$ cat src/rtl/spi_dout_shifter.sv
// ---------------------------------------------------------------------------
// spi_dout_shifter
//
// Sends the read-stage byte stream out on the SPI IO pads, MSB first, in
// x1, x2 or x4 mode. After an optional run of dummy clocks it fetches one
// byte per byte-time using rd_req. It keeps shifting until stop (CS# high)
// or reset.
//
// Optional feature: define DOUT_BYTE_CNT_EN to add the byte_cnt output and
// the CNT_W parameter. In the default build both are absent.
//
// Parameters
//   DUMMY_W    width of dummy_cnt (0 .. 2^DUMMY_W-1 dummy clocks)
//   CNT_W      width of byte_cnt (only with DOUT_BYTE_CNT_EN)
//
// Ports
//   sck        in   SPI clock; all state changes on posedge
//   rst_n      in   asynchronous active-low reset
//   start      in   1-cycle pulse that begins read-out (accepted in IDLE only)
//   stop       in   end of transaction (CS# deasserted), synchronous
//   io_mode    in   00=x1, 01=x2, 10=x4, 11=x1; latched at start
//   dummy_cnt  in   number of dummy clocks before first data; latched at start
//   data_in    in   byte from the read stage, consumed at the edge where rd_req=1
//   rd_req     out  combinational read strobe to the read stage
//   io_out     out  pad data (x1 on [1], x2 on [1:0], x4 on [3:0])
//   io_oe      out  pad output enables (x1=0010, x2=0011, x4=1111, else 0000)
//   byte_done  out  registered 1-cycle pulse after the last slot of each byte
//   byte_cnt   out  saturating count of completed bytes (DOUT_BYTE_CNT_EN)
// ---------------------------------------------------------------------------
module spi_dout_shifter #(
  parameter int unsigned DUMMY_W = 5
`ifdef DOUT_BYTE_CNT_EN
  , parameter int unsigned CNT_W = 16
`endif
) (
  input  logic               sck,
  input  logic               rst_n,
  input  logic               start,
  input  logic               stop,
  input  logic [1:0]         io_mode,
  input  logic [DUMMY_W-1:0] dummy_cnt,
  input  logic [7:0]         data_in,
  output logic               rd_req,
  output logic [3:0]         io_out,
  output logic [3:0]         io_oe,
  output logic               byte_done
`ifdef DOUT_BYTE_CNT_EN
  ,
  output logic [CNT_W-1:0]   byte_cnt
`endif
);

  typedef enum logic [1:0] {
    ST_IDLE  = 2'd0,
    ST_DUMMY = 2'd1,
    ST_SHIFT = 2'd2
  } state_t;

  state_t             r_state;
  state_t             w_next;
  logic [1:0]         r_mode;
  logic [7:0]         r_shreg;
  logic [2:0]         r_slot;
  logic [DUMMY_W-1:0] r_dcnt;
  logic               r_byte_done;

  logic               w_start_ok;
  logic [2:0]         w_last_slot;
  logic               w_last;
  logic [7:0]         w_shifted;
  logic               w_rd_req;
  logic [3:0]         w_io_out;
  logic [3:0]         w_io_oe;

  // Start counts only in IDLE, and stop in the same cycle cancels it.
  assign w_start_ok = (r_state == ST_IDLE) && start && !stop;

  // Per-mode slot count and shift step. The latched mode is never 11.
  always_comb begin
    w_last_slot = 3'd7;
    w_shifted   = {r_shreg[6:0], 1'b0};
    case (r_mode)
      2'b01: begin
        w_last_slot = 3'd3;
        w_shifted   = {r_shreg[5:0], 2'b00};
      end
      2'b10: begin
        w_last_slot = 3'd1;
        w_shifted   = {r_shreg[3:0], 4'b0000};
      end
      default: ;
    endcase
  end

  assign w_last = (r_slot == w_last_slot);

  // State register
  always_ff @(posedge sck or negedge rst_n) begin
    if (!rst_n) r_state <= ST_IDLE;
    else        r_state <= w_next;
  end

  // Next-state logic
  always_comb begin
    w_next = r_state;
    case (r_state)
      ST_IDLE: begin
        if (w_start_ok) w_next = (dummy_cnt == '0) ? ST_SHIFT : ST_DUMMY;
      end
      ST_DUMMY: begin
        if (stop)                            w_next = ST_IDLE;
        else if (r_dcnt == DUMMY_W'(1))      w_next = ST_SHIFT;
      end
      ST_SHIFT: begin
        if (stop) w_next = ST_IDLE;
      end
      default: w_next = ST_IDLE;
    endcase
  end

  // Output logic. rd_req is held low whenever stop is high: stop wins.
  always_comb begin
    w_rd_req = 1'b0;
    w_io_out = '0;
    w_io_oe  = '0;
    case (r_state)
      ST_IDLE:  w_rd_req = w_start_ok && (dummy_cnt == '0);
      ST_DUMMY: w_rd_req = !stop && (r_dcnt == DUMMY_W'(1));
      ST_SHIFT: begin
        w_rd_req = !stop && w_last;
        case (r_mode)
          2'b01: begin
            w_io_out = {2'b00, r_shreg[7:6]};
            w_io_oe  = 4'b0011;
          end
          2'b10: begin
            w_io_out = r_shreg[7:4];
            w_io_oe  = 4'b1111;
          end
          default: begin
            w_io_out = {2'b00, r_shreg[7], 1'b0};
            w_io_oe  = 4'b0010;
          end
        endcase
      end
      default: ;
    endcase
  end

  assign rd_req = w_rd_req;
  assign io_out = w_io_out;
  assign io_oe  = w_io_oe;

  // Datapath: shift register, slot counter, dummy counter, mode latch.
  // Every load (from IDLE, DUMMY or the last slot) goes through rd_req, so
  // a single load path covers all three cases.
  always_ff @(posedge sck or negedge rst_n) begin
    if (!rst_n) begin
      r_mode      <= '0;
      r_shreg     <= '0;
      r_slot      <= '0;
      r_dcnt      <= '0;
      r_byte_done <= 1'b0;
    end else begin
      r_byte_done <= (r_state == ST_SHIFT) && w_last;

      if (w_start_ok) begin
        r_mode <= (io_mode == 2'b11) ? 2'b00 : io_mode;
        r_dcnt <= dummy_cnt;
      end else if (r_state == ST_DUMMY) begin
        r_dcnt <= stop ? '0 : r_dcnt - DUMMY_W'(1);
      end

      if (w_rd_req) begin
        r_shreg <= data_in;
        r_slot  <= '0;
      end else if (r_state == ST_SHIFT) begin
        if (stop) begin
          r_shreg <= '0;
          r_slot  <= '0;
        end else begin
          r_shreg <= w_shifted;
          r_slot  <= r_slot + 3'd1;
        end
      end
    end
  end

  assign byte_done = r_byte_done;

`ifdef DOUT_BYTE_CNT_EN
  logic [CNT_W-1:0] r_byte_cnt;

  // Counts up on the same edge that raises byte_done, and stops at all ones.
  always_ff @(posedge sck or negedge rst_n) begin
    if (!rst_n) begin
      r_byte_cnt <= '0;
    end else if (w_start_ok) begin
      r_byte_cnt <= '0;
    end else if ((r_state == ST_SHIFT) && w_last && (r_byte_cnt != '1)) begin
      r_byte_cnt <= r_byte_cnt + CNT_W'(1);
    end
  end

  assign byte_cnt = r_byte_cnt;
`endif

endmodule

$ cat config.mk
export PLATFORM = ihp-sg13g2
export DESIGN_NAME = spi_dout_shifter
export DESIGN_NICKNAME = d
export VERILOG_FILES = /design/src/rtl/spi_dout_shifter.sv
export SDC_FILE = /design/constraint.sdc
export NUM_CORES = 1
export LEC_CHECK = 0
export ABC_CLOCK_PERIOD_IN_PS = 3400
export BUFFER_PORTS_ARGS = -buffer_cell sg13g2_buf_2
export CORE_ASPECT_RATIO = 0.8
export CORE_MARGIN = 20
export CORE_UTILIZATION = 39
export DETAILED_ROUTE_END_ITERATION = 8
export PLACE_DENSITY = 0.59
export SYNTH_ARGS = -nofsm -noshare
export SYNTH_HDL_FRONTEND = slang
export SYNTH_SLANG_ARGS = --single-unit
$ cat constraint.sdc
create_clock -name sck -period 3.4 [get_ports sck]
set_clock_uncertainty 0.15 [all_clocks]
set_input_delay 0.85 -clock sck [delete_from_list [all_inputs] [get_ports sck]]
set_output_delay 0.85 -clock sck [all_outputs]
set_load 0.03 [all_outputs]
==> impl_metrics.env, run 1 <==
export IMPL_arrival_ns=1.63
export IMPL_min_period_over_period_pct=77.4
export IMPL_routabilityCongestion=0.501
export IMPL_cts_root_buf="buf_4"
export IMPL_slew_headroom_pct=86.2
export IMPL_required_ns=2.40
export IMPL_postCtsSetupBuffers=0
export IMPL_crit_family="buffers and inverters"
export IMPL_critPathCaptureType="output pin"
export IMPL_holdPathEnd="byte_done$_DFF_PN0_"
export IMPL_crit_path_start="dummy_cnt[4]"
export IMPL_whs_ns=0.208
export IMPL_pin_count=29
export IMPL_fp_row_count=18
export IMPL_setup_viol=0
export IMPL_synth_cell_types=30
export IMPL_syn_instance_count=175
export IMPL_grt_max_degree=9
export IMPL_vdd_drop_max_mv=2.67
export IMPL_outcome="completed"
export IMPL_antenna_found_initial=0
export IMPL_coreArea_um2=6240
export IMPL_cp_slowest_stage_delay_ns=0.16
export IMPL_clk_pin_slew_ns=0.04
export IMPL_detail_route_antenna_nets=0
export IMPL_timing_final_ws_setup_ns=0.768
export IMPL_final_core_util_pct=47.4
export IMPL_syn_to_final_growth_pct=11.9
export IMPL_setup_tns_ns=0
export IMPL_grt_ovfl_total=0
export IMPL_r2r_start="r_mode[1]$_DFFE_PN0P_"
export IMPL_rsz0062_at_grt="false"
export IMPL_cpMaxStageDelayCell="mux2_1"
export IMPL_hold_depth=2
export IMPL_die_area_um2=15000
export IMPL_dp_cells=207
export IMPL_period_minus_slack_ns=2.63
export IMPL_powerDensity_nw_per_um2=322
export IMPL_drtIter0Drc=50
export IMPL_setup_worst_path_start_class="input port"
export IMPL_intPower_mw=0.680
export IMPL_cts_resized=0
export IMPL_place_ws_ns=0.761
export IMPL_critical_path_buf_inv_count=2
export IMPL_insertion_delay_ns=0.20
export IMPL_portBuffers=28
export IMPL_place_area_um2=2860
export IMPL_fillers=394
export IMPL_antenna_cells=0
export IMPL_htree_levels=2
export IMPL_ys_seq_area_share_pct=39.0
export IMPL_dieWidth_um=132
export IMPL_initial_core_util_pct=42.3
export IMPL_clock_sinks=21
export IMPL_synth_area_per_cell_um2=15.1
export IMPL_reg2reg_setup_slack_ns=1.79
export IMPL_cts_tree="built"
export IMPL_power_share_sequential_pct=56.4
export IMPL_drc_errors=0
export IMPL_fmax_ghz=0.380
export IMPL_drv_fanout=0
export IMPL_cp_max_fo=2
export IMPL_worstPathCellList="buf_2, nor3_2, nand3_1, mux2_1, o21ai_1, buf_2"
export IMPL_grt_pass1_wl_mm=8.06
export IMPL_wire_per_inst_um=23.3
export IMPL_drv_cap=0
export IMPL_total_power_mw=0.950
export IMPL_combPwrFrac_pct=31.4
export IMPL_r2r_end="r_shreg[0]$_DFFE_PN0P_"
export IMPL_swShare_pct=28.4
export IMPL_nets=233
export IMPL_dp_hpwl_mm=4.12
export IMPL_synth_nets=194
export IMPL_viasPerCell=5.96
export IMPL_dr_pass1_iters=4
export IMPL_hold_buffers=0
export IMPL_netlist_area_um2=2640
export IMPL_drt_total_wl_mm=5.01
export IMPL_cts_made_buffers=5
export IMPL_ff2ff_path_depth=6
export IMPL_vias=1281
export IMPL_finish_instance_area_um2=2950
export IMPL_crit_type="in -> out"
export IMPL_synth_warnings=1
export IMPL_grt_pass1_vias=1353
export IMPL_finalMaxSlewViolations=0
export IMPL_p_leak_nw=215
export IMPL_cpMostUsedCell="buf_2"
export IMPL_clkPwrFrac_pct=12.2
export IMPL_tightest_slew_ns=0.347
export IMPL_hp_class="reg -> reg"
export IMPL_grt_util_all_layers_pct=4.86
export IMPL_n_tap_cell=0
export IMPL_hp_start="r_slot[0]$_DFFE_PN0P_"
export IMPL_floorplan_die_height_um=114
export IMPL_stdcell_count=215
export IMPL_power_switching_mw=0.270
export IMPL_ys_seq_elements=21
export IMPL_layout_drive_gt1_share_pct=18.1
export IMPL_cts_max_path_buffers=2
export IMPL_hold_violations=0
-- routing by layer --
metal,global-route usage [%],routed length [um]
Metal4,0,17
Metal5,0,0
Metal3,8.33,2450
Metal2,11.5,2550
-- cell type report --
cell class	instances	area, um^2	area share, %
multi-input combinational	141	1450	49.1
inverter	5	45.4	1.54
timing repair buffer	40	341	11.5
clock buffer	5	72.6	2.46
sequential	21	1030	34.8
clock inverter	3	16.3	0.553
-- placed cells by master, fill, tap and decap left out --
cell type	count
nor3_2	1
nor2_1	14
a221oi_1	3
nand2_2	2
buf_1	12
nor2b_1	10
a21o_1	6
xnor2_1	1
xor2_1	2
or2_1	2
and4_1	1
nor4_2	1
nor4_1	2
dfrbpq_1	21
inv_1	6
mux2_1	16
a22oi_1	4
inv_8	1
nor3_1	6
buf_4	5
or3_1	1
o21ai_1	20
inv_4	1
nand2b_1	12
buf_2	28
nand3_1	2
a21oi_1	7
and2_1	2
nand2_1	26
-- cells in the mapped netlist --
cell      count  share of area [%]
a21o_1        6                2.9
a21oi_1       7                2.4
a221oi_1      3                1.6
a22oi_1       4                1.6
and2_1        2               0.69
and4_1        1               0.55
buf_1         4                1.1
buf_16        1                1.7
buf_2         2               0.69
buf_8         1               0.89
dfrbpq_1     21                 39
inv_1         3               0.62
inv_4         1               0.41
inv_8         1               0.69
mux2_1       16                 11
nand2_1      26                7.1
nand2_2       2               0.82
nand2b_1     12                4.1
nand3_1       2               0.69
nor2_1       14                3.8
nor2b_1      10                3.4
nor3_1        6                2.1
nor3_2        1               0.62
nor4_1        2               0.82
nor4_2        1               0.82
o21ai_1      20                6.9
or2_1         2               0.69
or3_1         1               0.48
xnor2_1       1               0.55
xor2_1        2                1.1
-- state kept, by name, indices dropped and copies added (netlist names) --
register	count
r_mode	2
r_state	2
r_slot	3
byte_done	1
r_shreg	8
r_dcnt	5
-- worst reg2reg max path, stage by stage (launching register included) --
cell and delay (ns):
dfrbpq_1 0.27, nor2b_1 0.22, a221oi_1 0.14, or3_1 0.16, o21ai_1 0.08, buf_1 0.26
mux2_1 0.21
-- cell families after synthesis --
family          share of synthesized area [%]
simple gates                             26.8
compound gates                           15.5
flops                                    39.0
mux                                      11.0
buf+inv                                  6.12
xor+xnor                                 1.65
-- power groups by stage --
stage	combinational, mW	clock [mW]	sequential, mW
after floorplan	0.256	0	0.517
after global placement	0.293	0	0.539
after detailed placement	0.299	0	0.540
after CTS	0.300	0.117	0.536
after global routing	0.330	0.127	0.547
final	0.299	0.116	0.536
-- how the worst max path moves through the flow --
stage / slack [ns] / endpoint / cells after the start
final: 0.77 / rd_req / 6
after global routing: 0.68 / rd_req / 6
after CTS: 0.76 / rd_req / 6
after detailed placement: 0.76 / rd_req / 6
after global placement: 0.79 / rd_req / 6
after floorplan: 0.96 / rd_req / 5
(Power assumes the default switching activity.)
==> run 2, diff against run 1 <==
ABC_CLOCK_PERIOD_IN_PS = 2150   (was 3400)
PLACE_DENSITY = 0.61   (was 0.59)
clock period = 2.15 ns   (was 3.4 ns; I/O delays follow)
==> impl_metrics.env, run 2 (synthesis results as in run 1) <==
export IMPL_layout_cells_most_common="buf_2"
export IMPL_use_metal2_pct=11.8
export IMPL_holdPathEnd="byte_done$_DFF_PN0_"
export IMPL_detail_route_antenna_nets=0
export IMPL_viasPerCell=5.92
export IMPL_antenna_found_initial=0
export IMPL_drv_fanout=0
export IMPL_dp_hpwl_mm=4.15
export IMPL_r2r_start="r_dcnt[1]$_DFFE_PN0P_"
export IMPL_arrival_ns=1.32
export IMPL_routabilityCongestion=0.498
export IMPL_cts_tree="built"
export IMPL_cts_max_path_buffers=2
export IMPL_hp_start="r_slot[0]$_DFFE_PN0P_"
export IMPL_tightest_slew_ns=0.342
export IMPL_required_ns=1.46
export IMPL_dieWidth_um=132
export IMPL_nets=234
export IMPL_grt_util_all_layers_pct=4.95
export IMPL_insertion_delay_ns=0.19
export IMPL_hold_violations=0
export IMPL_cp_max_fo=2
export IMPL_grt_ovfl_total=0
export IMPL_powerDensity_nw_per_um2=510
export IMPL_grt_max_degree=9
export IMPL_htree_levels=2
export IMPL_worstPathCellList="buf_2, nor3_2, nand3_1, mux2_1, o21ai_1, buf_2"
export IMPL_drtIter0Drc=63
export IMPL_largest_register="r_shreg"
export IMPL_largest_reg_flops=8
export IMPL_reg2reg_setup_slack_ns=0.54
export IMPL_cp_slowest_stage_delay_ns=0.17
export IMPL_fp_row_count=18
export IMPL_syn_to_final_growth_pct=12.2
export IMPL_layout_drive_gt1_share_pct=18.1
export IMPL_clk_pin_slew_ns=0.04
export IMPL_final_cell_mix="buf_2 (28), nand2_1 (26), dfrbpq_1 (21)"
export IMPL_busiest_layer="Metal2"
export IMPL_setup_viol=0
export IMPL_crit_type="in -> out"
export IMPL_cts_resized=0
export IMPL_stdcell_count=216
export IMPL_dp_cells=208
export IMPL_vias=1279
export IMPL_fmax_ghz=0.498
export IMPL_setup_tns_ns=0
export IMPL_whs_ns=0.194
export IMPL_portBuffers=28
export IMPL_r2r_end="r_shreg[4]$_DFFE_PN0P_"
export IMPL_period_minus_slack_ns=2.01
export IMPL_drc_errors=0
export IMPL_min_period_over_period_pct=93.3
export IMPL_die_area_um2=15000
export IMPL_grt_pass1_wl_mm=8.20
export IMPL_vdd_drop_max_mv=4.12
export IMPL_finalMaxSlewViolations=0
export IMPL_coreArea_um2=6240
export IMPL_globalRoutemetal3Util_pct=8.47
export IMPL_postCtsSetupBuffers=0
export IMPL_cts_root_buf="buf_4"
export IMPL_cpMostUsedCell="buf_2"
export IMPL_cts_made_buffers=5
export IMPL_drt_total_wl_mm=5.08
export IMPL_setup_worst_path_start_class="input port"
export IMPL_pin_count=29
export IMPL_dr_pass1_iters=5
export IMPL_outcome="completed"
export IMPL_p_leak_nw=215
export IMPL_hold_buffers=0
export IMPL_reg_top3="r_shreg (8), r_dcnt (5), r_slot (3)"
export IMPL_clock_sinks=21
export IMPL_hold_depth=2
export IMPL_critPathCaptureType="output pin"
export IMPL_wire_per_inst_um=23.5
export IMPL_hp_class="reg -> reg"
export IMPL_n_tap_cell=0
export IMPL_rsz0062_at_grt="false"
export IMPL_grt_pass1_vias=1358
export IMPL_cpMaxStageDelayCell="o21ai_1"
export IMPL_ff2ff_path_depth=6
export IMPL_initial_core_util_pct=42.3
export IMPL_fillers=386
export IMPL_antenna_cells=0
export IMPL_drv_cap=0
export IMPL_slew_headroom_pct=86.4
export IMPL_floorplan_die_height_um=114
export IMPL_grt_util_metal4_pct=0
-- run 2: report_power, final --
part           total (mW)  internal, mW  switching (mW)
Clock               0.181        0.0899          0.0906
Combinational       0.482         0.254           0.227
Sequential          0.847         0.732           0.115
Total                1.51          1.08           0.433
-- run 2: stage by stage --
step                total power, mW  utilization, %  instance area (um^2)  setup slack [ns]
detailed placement             1.33            46.0                  2870             0.129
finish                         1.51            47.5                  2960             0.143
global placement               1.32            46.0                  2870             0.155
CTS                            1.51            47.5                  2960             0.127
global route                   1.60            47.5                  2960            0.0600
floorplan                      1.22               -                  2640             0.336
-- run 2: final cells by class --
| type | count | area (um^2) | share of cell area [%] |
|---|---|---|---|
| sequential | 21 | 1030 | 34.7 |
| multi-input combinational | 141 | 1450 | 49.0 |
| timing repair buffer | 41 | 348 | 11.8 |
| inverter | 5 | 45.4 | 1.53 |
| clock inverter | 3 | 16.3 | 0.551 |
| clock buffer | 5 | 72.6 | 2.45 |
-- run 2: how the worst max path moves through the flow --
stage                            start  endpoint  slack, ns  cells after the start
final                     dummy_cnt[4]    rd_req       0.14                      6
after global routing      dummy_cnt[2]    rd_req       0.06                      6
after CTS                 dummy_cnt[4]    rd_req       0.13                      6
after detailed placement  dummy_cnt[4]    rd_req       0.13                      6
after global placement    dummy_cnt[4]    rd_req       0.15                      6
after floorplan           dummy_cnt[4]    rd_req       0.34                      5
-- run 2: per-layer routing --
layer	vias up	routed length [um]
Metal1	702	-
Metal2	565	2570
Metal3	12	2450
Metal4	0	57
Metal5	-	0
-- run 2: critical path, delay by kind of cell --
| kind | cells | cell delay, ns |
|---|---|---|
| multiplexers | 1 | 0.16 |
| AND/OR/NAND/NOR | 2 | 0.22 |
| buffers and inverters | 2 | 0.23 |
| AO/OA/AOI/OAI | 1 | 0.17 |
==> run 3, diff against run 2 <==
CTS_CLUSTER_SIZE = 5   (was unset)
RECOVER_POWER = 100   (was unset)
==> impl_metrics.env, run 3 (synthesis results as in run 1) <==
export IMPL_dieWidth_um=132
export IMPL_whs_ns=0.192
export IMPL_n_tap_cell=0
export IMPL_combPwrFrac_pct=31.7
export IMPL_dp_hpwl_mm=4.15
export IMPL_stdcell_count=216
export IMPL_grt_pass1_wl_mm=8.20
export IMPL_tightest_slew_ns=0.342
export IMPL_antenna_found_initial=0
export IMPL_power_switching_mw=0.427
export IMPL_hp_class="reg -> reg"
export IMPL_finalMaxSlewViolations=0
export IMPL_fp_row_count=18
export IMPL_vdd_drop_max_mv=2.96
export IMPL_hold_violations=0
export IMPL_clock_sinks=21
export IMPL_layout_cells_most_common="nand2_1"
export IMPL_drv_cap=0
export IMPL_reg_top3="r_shreg (8), r_dcnt (5), r_slot (3)"
export IMPL_drtIter0Drc=62
export IMPL_hold_depth=2
export IMPL_htree_levels=2
export IMPL_grt_util_all_layers_pct=4.95
export IMPL_fmax_ghz=0.495
export IMPL_layout_drive_gt1_share_pct=12.0
export IMPL_period_minus_slack_ns=2.02
export IMPL_hp_start="r_slot[0]$_DFFE_PN0P_"
export IMPL_grt_ovfl_total=0
export IMPL_largest_register="r_shreg"
export IMPL_wire_per_inst_um=23.5
export IMPL_r2r_start="r_state[1]$_DFFE_PN0P_"
export IMPL_swShare_pct=28.5
export IMPL_grt_max_degree=9
export IMPL_setup_viol=0
export IMPL_postCtsSetupBuffers=0
export IMPL_final_core_util_pct=46.9
export IMPL_dp_cells=208
export IMPL_fillers=390
export IMPL_cts_made_buffers=5
export IMPL_hold_buffers=0
export IMPL_slew_headroom_pct=86.4
export IMPL_cts_resized=0
export IMPL_reg2reg_setup_slack_ns=0.49
export IMPL_power_share_sequential_pct=56.2
export IMPL_viasPerCell=5.92
export IMPL_drv_fanout=0
export IMPL_crit_type="in -> out"
export IMPL_pin_count=29
export IMPL_clk_pin_slew_ns=0.04
export IMPL_largest_reg_flops=8
export IMPL_ff2ff_path_depth=7
export IMPL_cts_tree="built"
export IMPL_antenna_cells=0
export IMPL_floorplan_die_height_um=114
export IMPL_vias=1279
export IMPL_min_period_over_period_pct=93.9
export IMPL_drt_total_wl_mm=5.07
export IMPL_required_ns=1.46
export IMPL_nets=234
export IMPL_drc_errors=0
export IMPL_final_cell_mix="nand2_1 (27), buf_1 (24), dfrbpq_1 (21)"
export IMPL_insertion_delay_ns=0.19
export IMPL_powerDensity_nw_per_um2=512
export IMPL_r2r_end="r_shreg[4]$_DFFE_PN0P_"
export IMPL_cts_max_path_buffers=2
export IMPL_arrival_ns=1.33
export IMPL_setup_worst_path_start_class="input port"
export IMPL_p_leak_nw=216
export IMPL_syn_to_final_growth_pct=10.9
export IMPL_coreArea_um2=6240
export IMPL_detail_route_antenna_nets=0
export IMPL_clkPwrFrac_pct=12.1
export IMPL_outcome="completed"
export IMPL_intPower_mw=1.07
export IMPL_rsz0062_at_grt="false"
export IMPL_die_area_um2=15000
export IMPL_cp_max_fo=2
export IMPL_cts_root_buf="buf_4"
export IMPL_initial_core_util_pct=42.3
export IMPL_grt_pass1_vias=1358
export IMPL_setup_tns_ns=0
export IMPL_portBuffers=28
export IMPL_routabilityCongestion=0.498
export IMPL_holdPathEnd="byte_done$_DFF_PN0_"
export IMPL_dr_pass1_iters=4
export IMPL_critPathCaptureType="output pin"
==> run 3: changes by cell type in the layout (fill, tap and decap cells not counted) <==
cell / change
buf_1: +11
buf_2: -11
nand2_1: +1
nand2_2: -1
nor4_1: +1
nor4_2: -1
==> run 3: stage by stage <==
stage	cell area (um^2)	power [mW]	worst slack, ns
2_1_floorplan	2640	1.22	0.336
3_3_place_gp	2870	1.32	0.155
3_5_place_dp	2870	1.33	0.129
4_1_cts	2960	1.51	0.127
5_1_grt	2930	1.59	0.0441
6_report	2930	1.50	0.131
==> run 3: worst max-delay path, stage by stage <==
cell	delay, ns
buf_1	0.07
nor3_2	0.11
nand3_1	0.12
mux2_1	0.16
o21ai_1	0.17
buf_2	0.16
==> run 3: power groups by stage <==
stage,Combinational [mW],Clock [mW],Sequential (mW)
floorplan,0.404,0,0.818
global placement,0.467,0,0.849
global route,0.529,0.204,0.859
detailed placement,0.480,0,0.851
CTS,0.481,0.184,0.845
finish,0.476,0.181,0.842
==> run 3: worst max-delay path by stage <==
stage | slack, ns | from | end
detailed placement | 0.13 | dummy_cnt[4] | rd_req
global placement | 0.15 | dummy_cnt[4] | rd_req
floorplan | 0.34 | dummy_cnt[4] | rd_req
CTS | 0.13 | dummy_cnt[4] | rd_req
global route | 0.04 | dummy_cnt[2] | rd_req
finish | 0.13 | dummy_cnt[2] | rd_req
==> run 3: final cells by class <==
cell class,count,area (um^2),area share [%]
flip-flops and latches,21,1030,35.2
multi-input cells,141,1440,49.0
inverters,5,45.4,1.55
clock buffers,5,72.6,2.48
repair buffers,41,328,11.2
clock inverters,3,16.3,0.558
==> run 3: per-layer routing <==
layer / global-route usage (%) / part of all wire (%) / wire length [um]
Metal2: 11.8 / 51 / 2560
Metal3: 8.47 / 48 / 2440
Metal5: 0 / 0 / 0
Metal4: 0 / 1.2 / 63
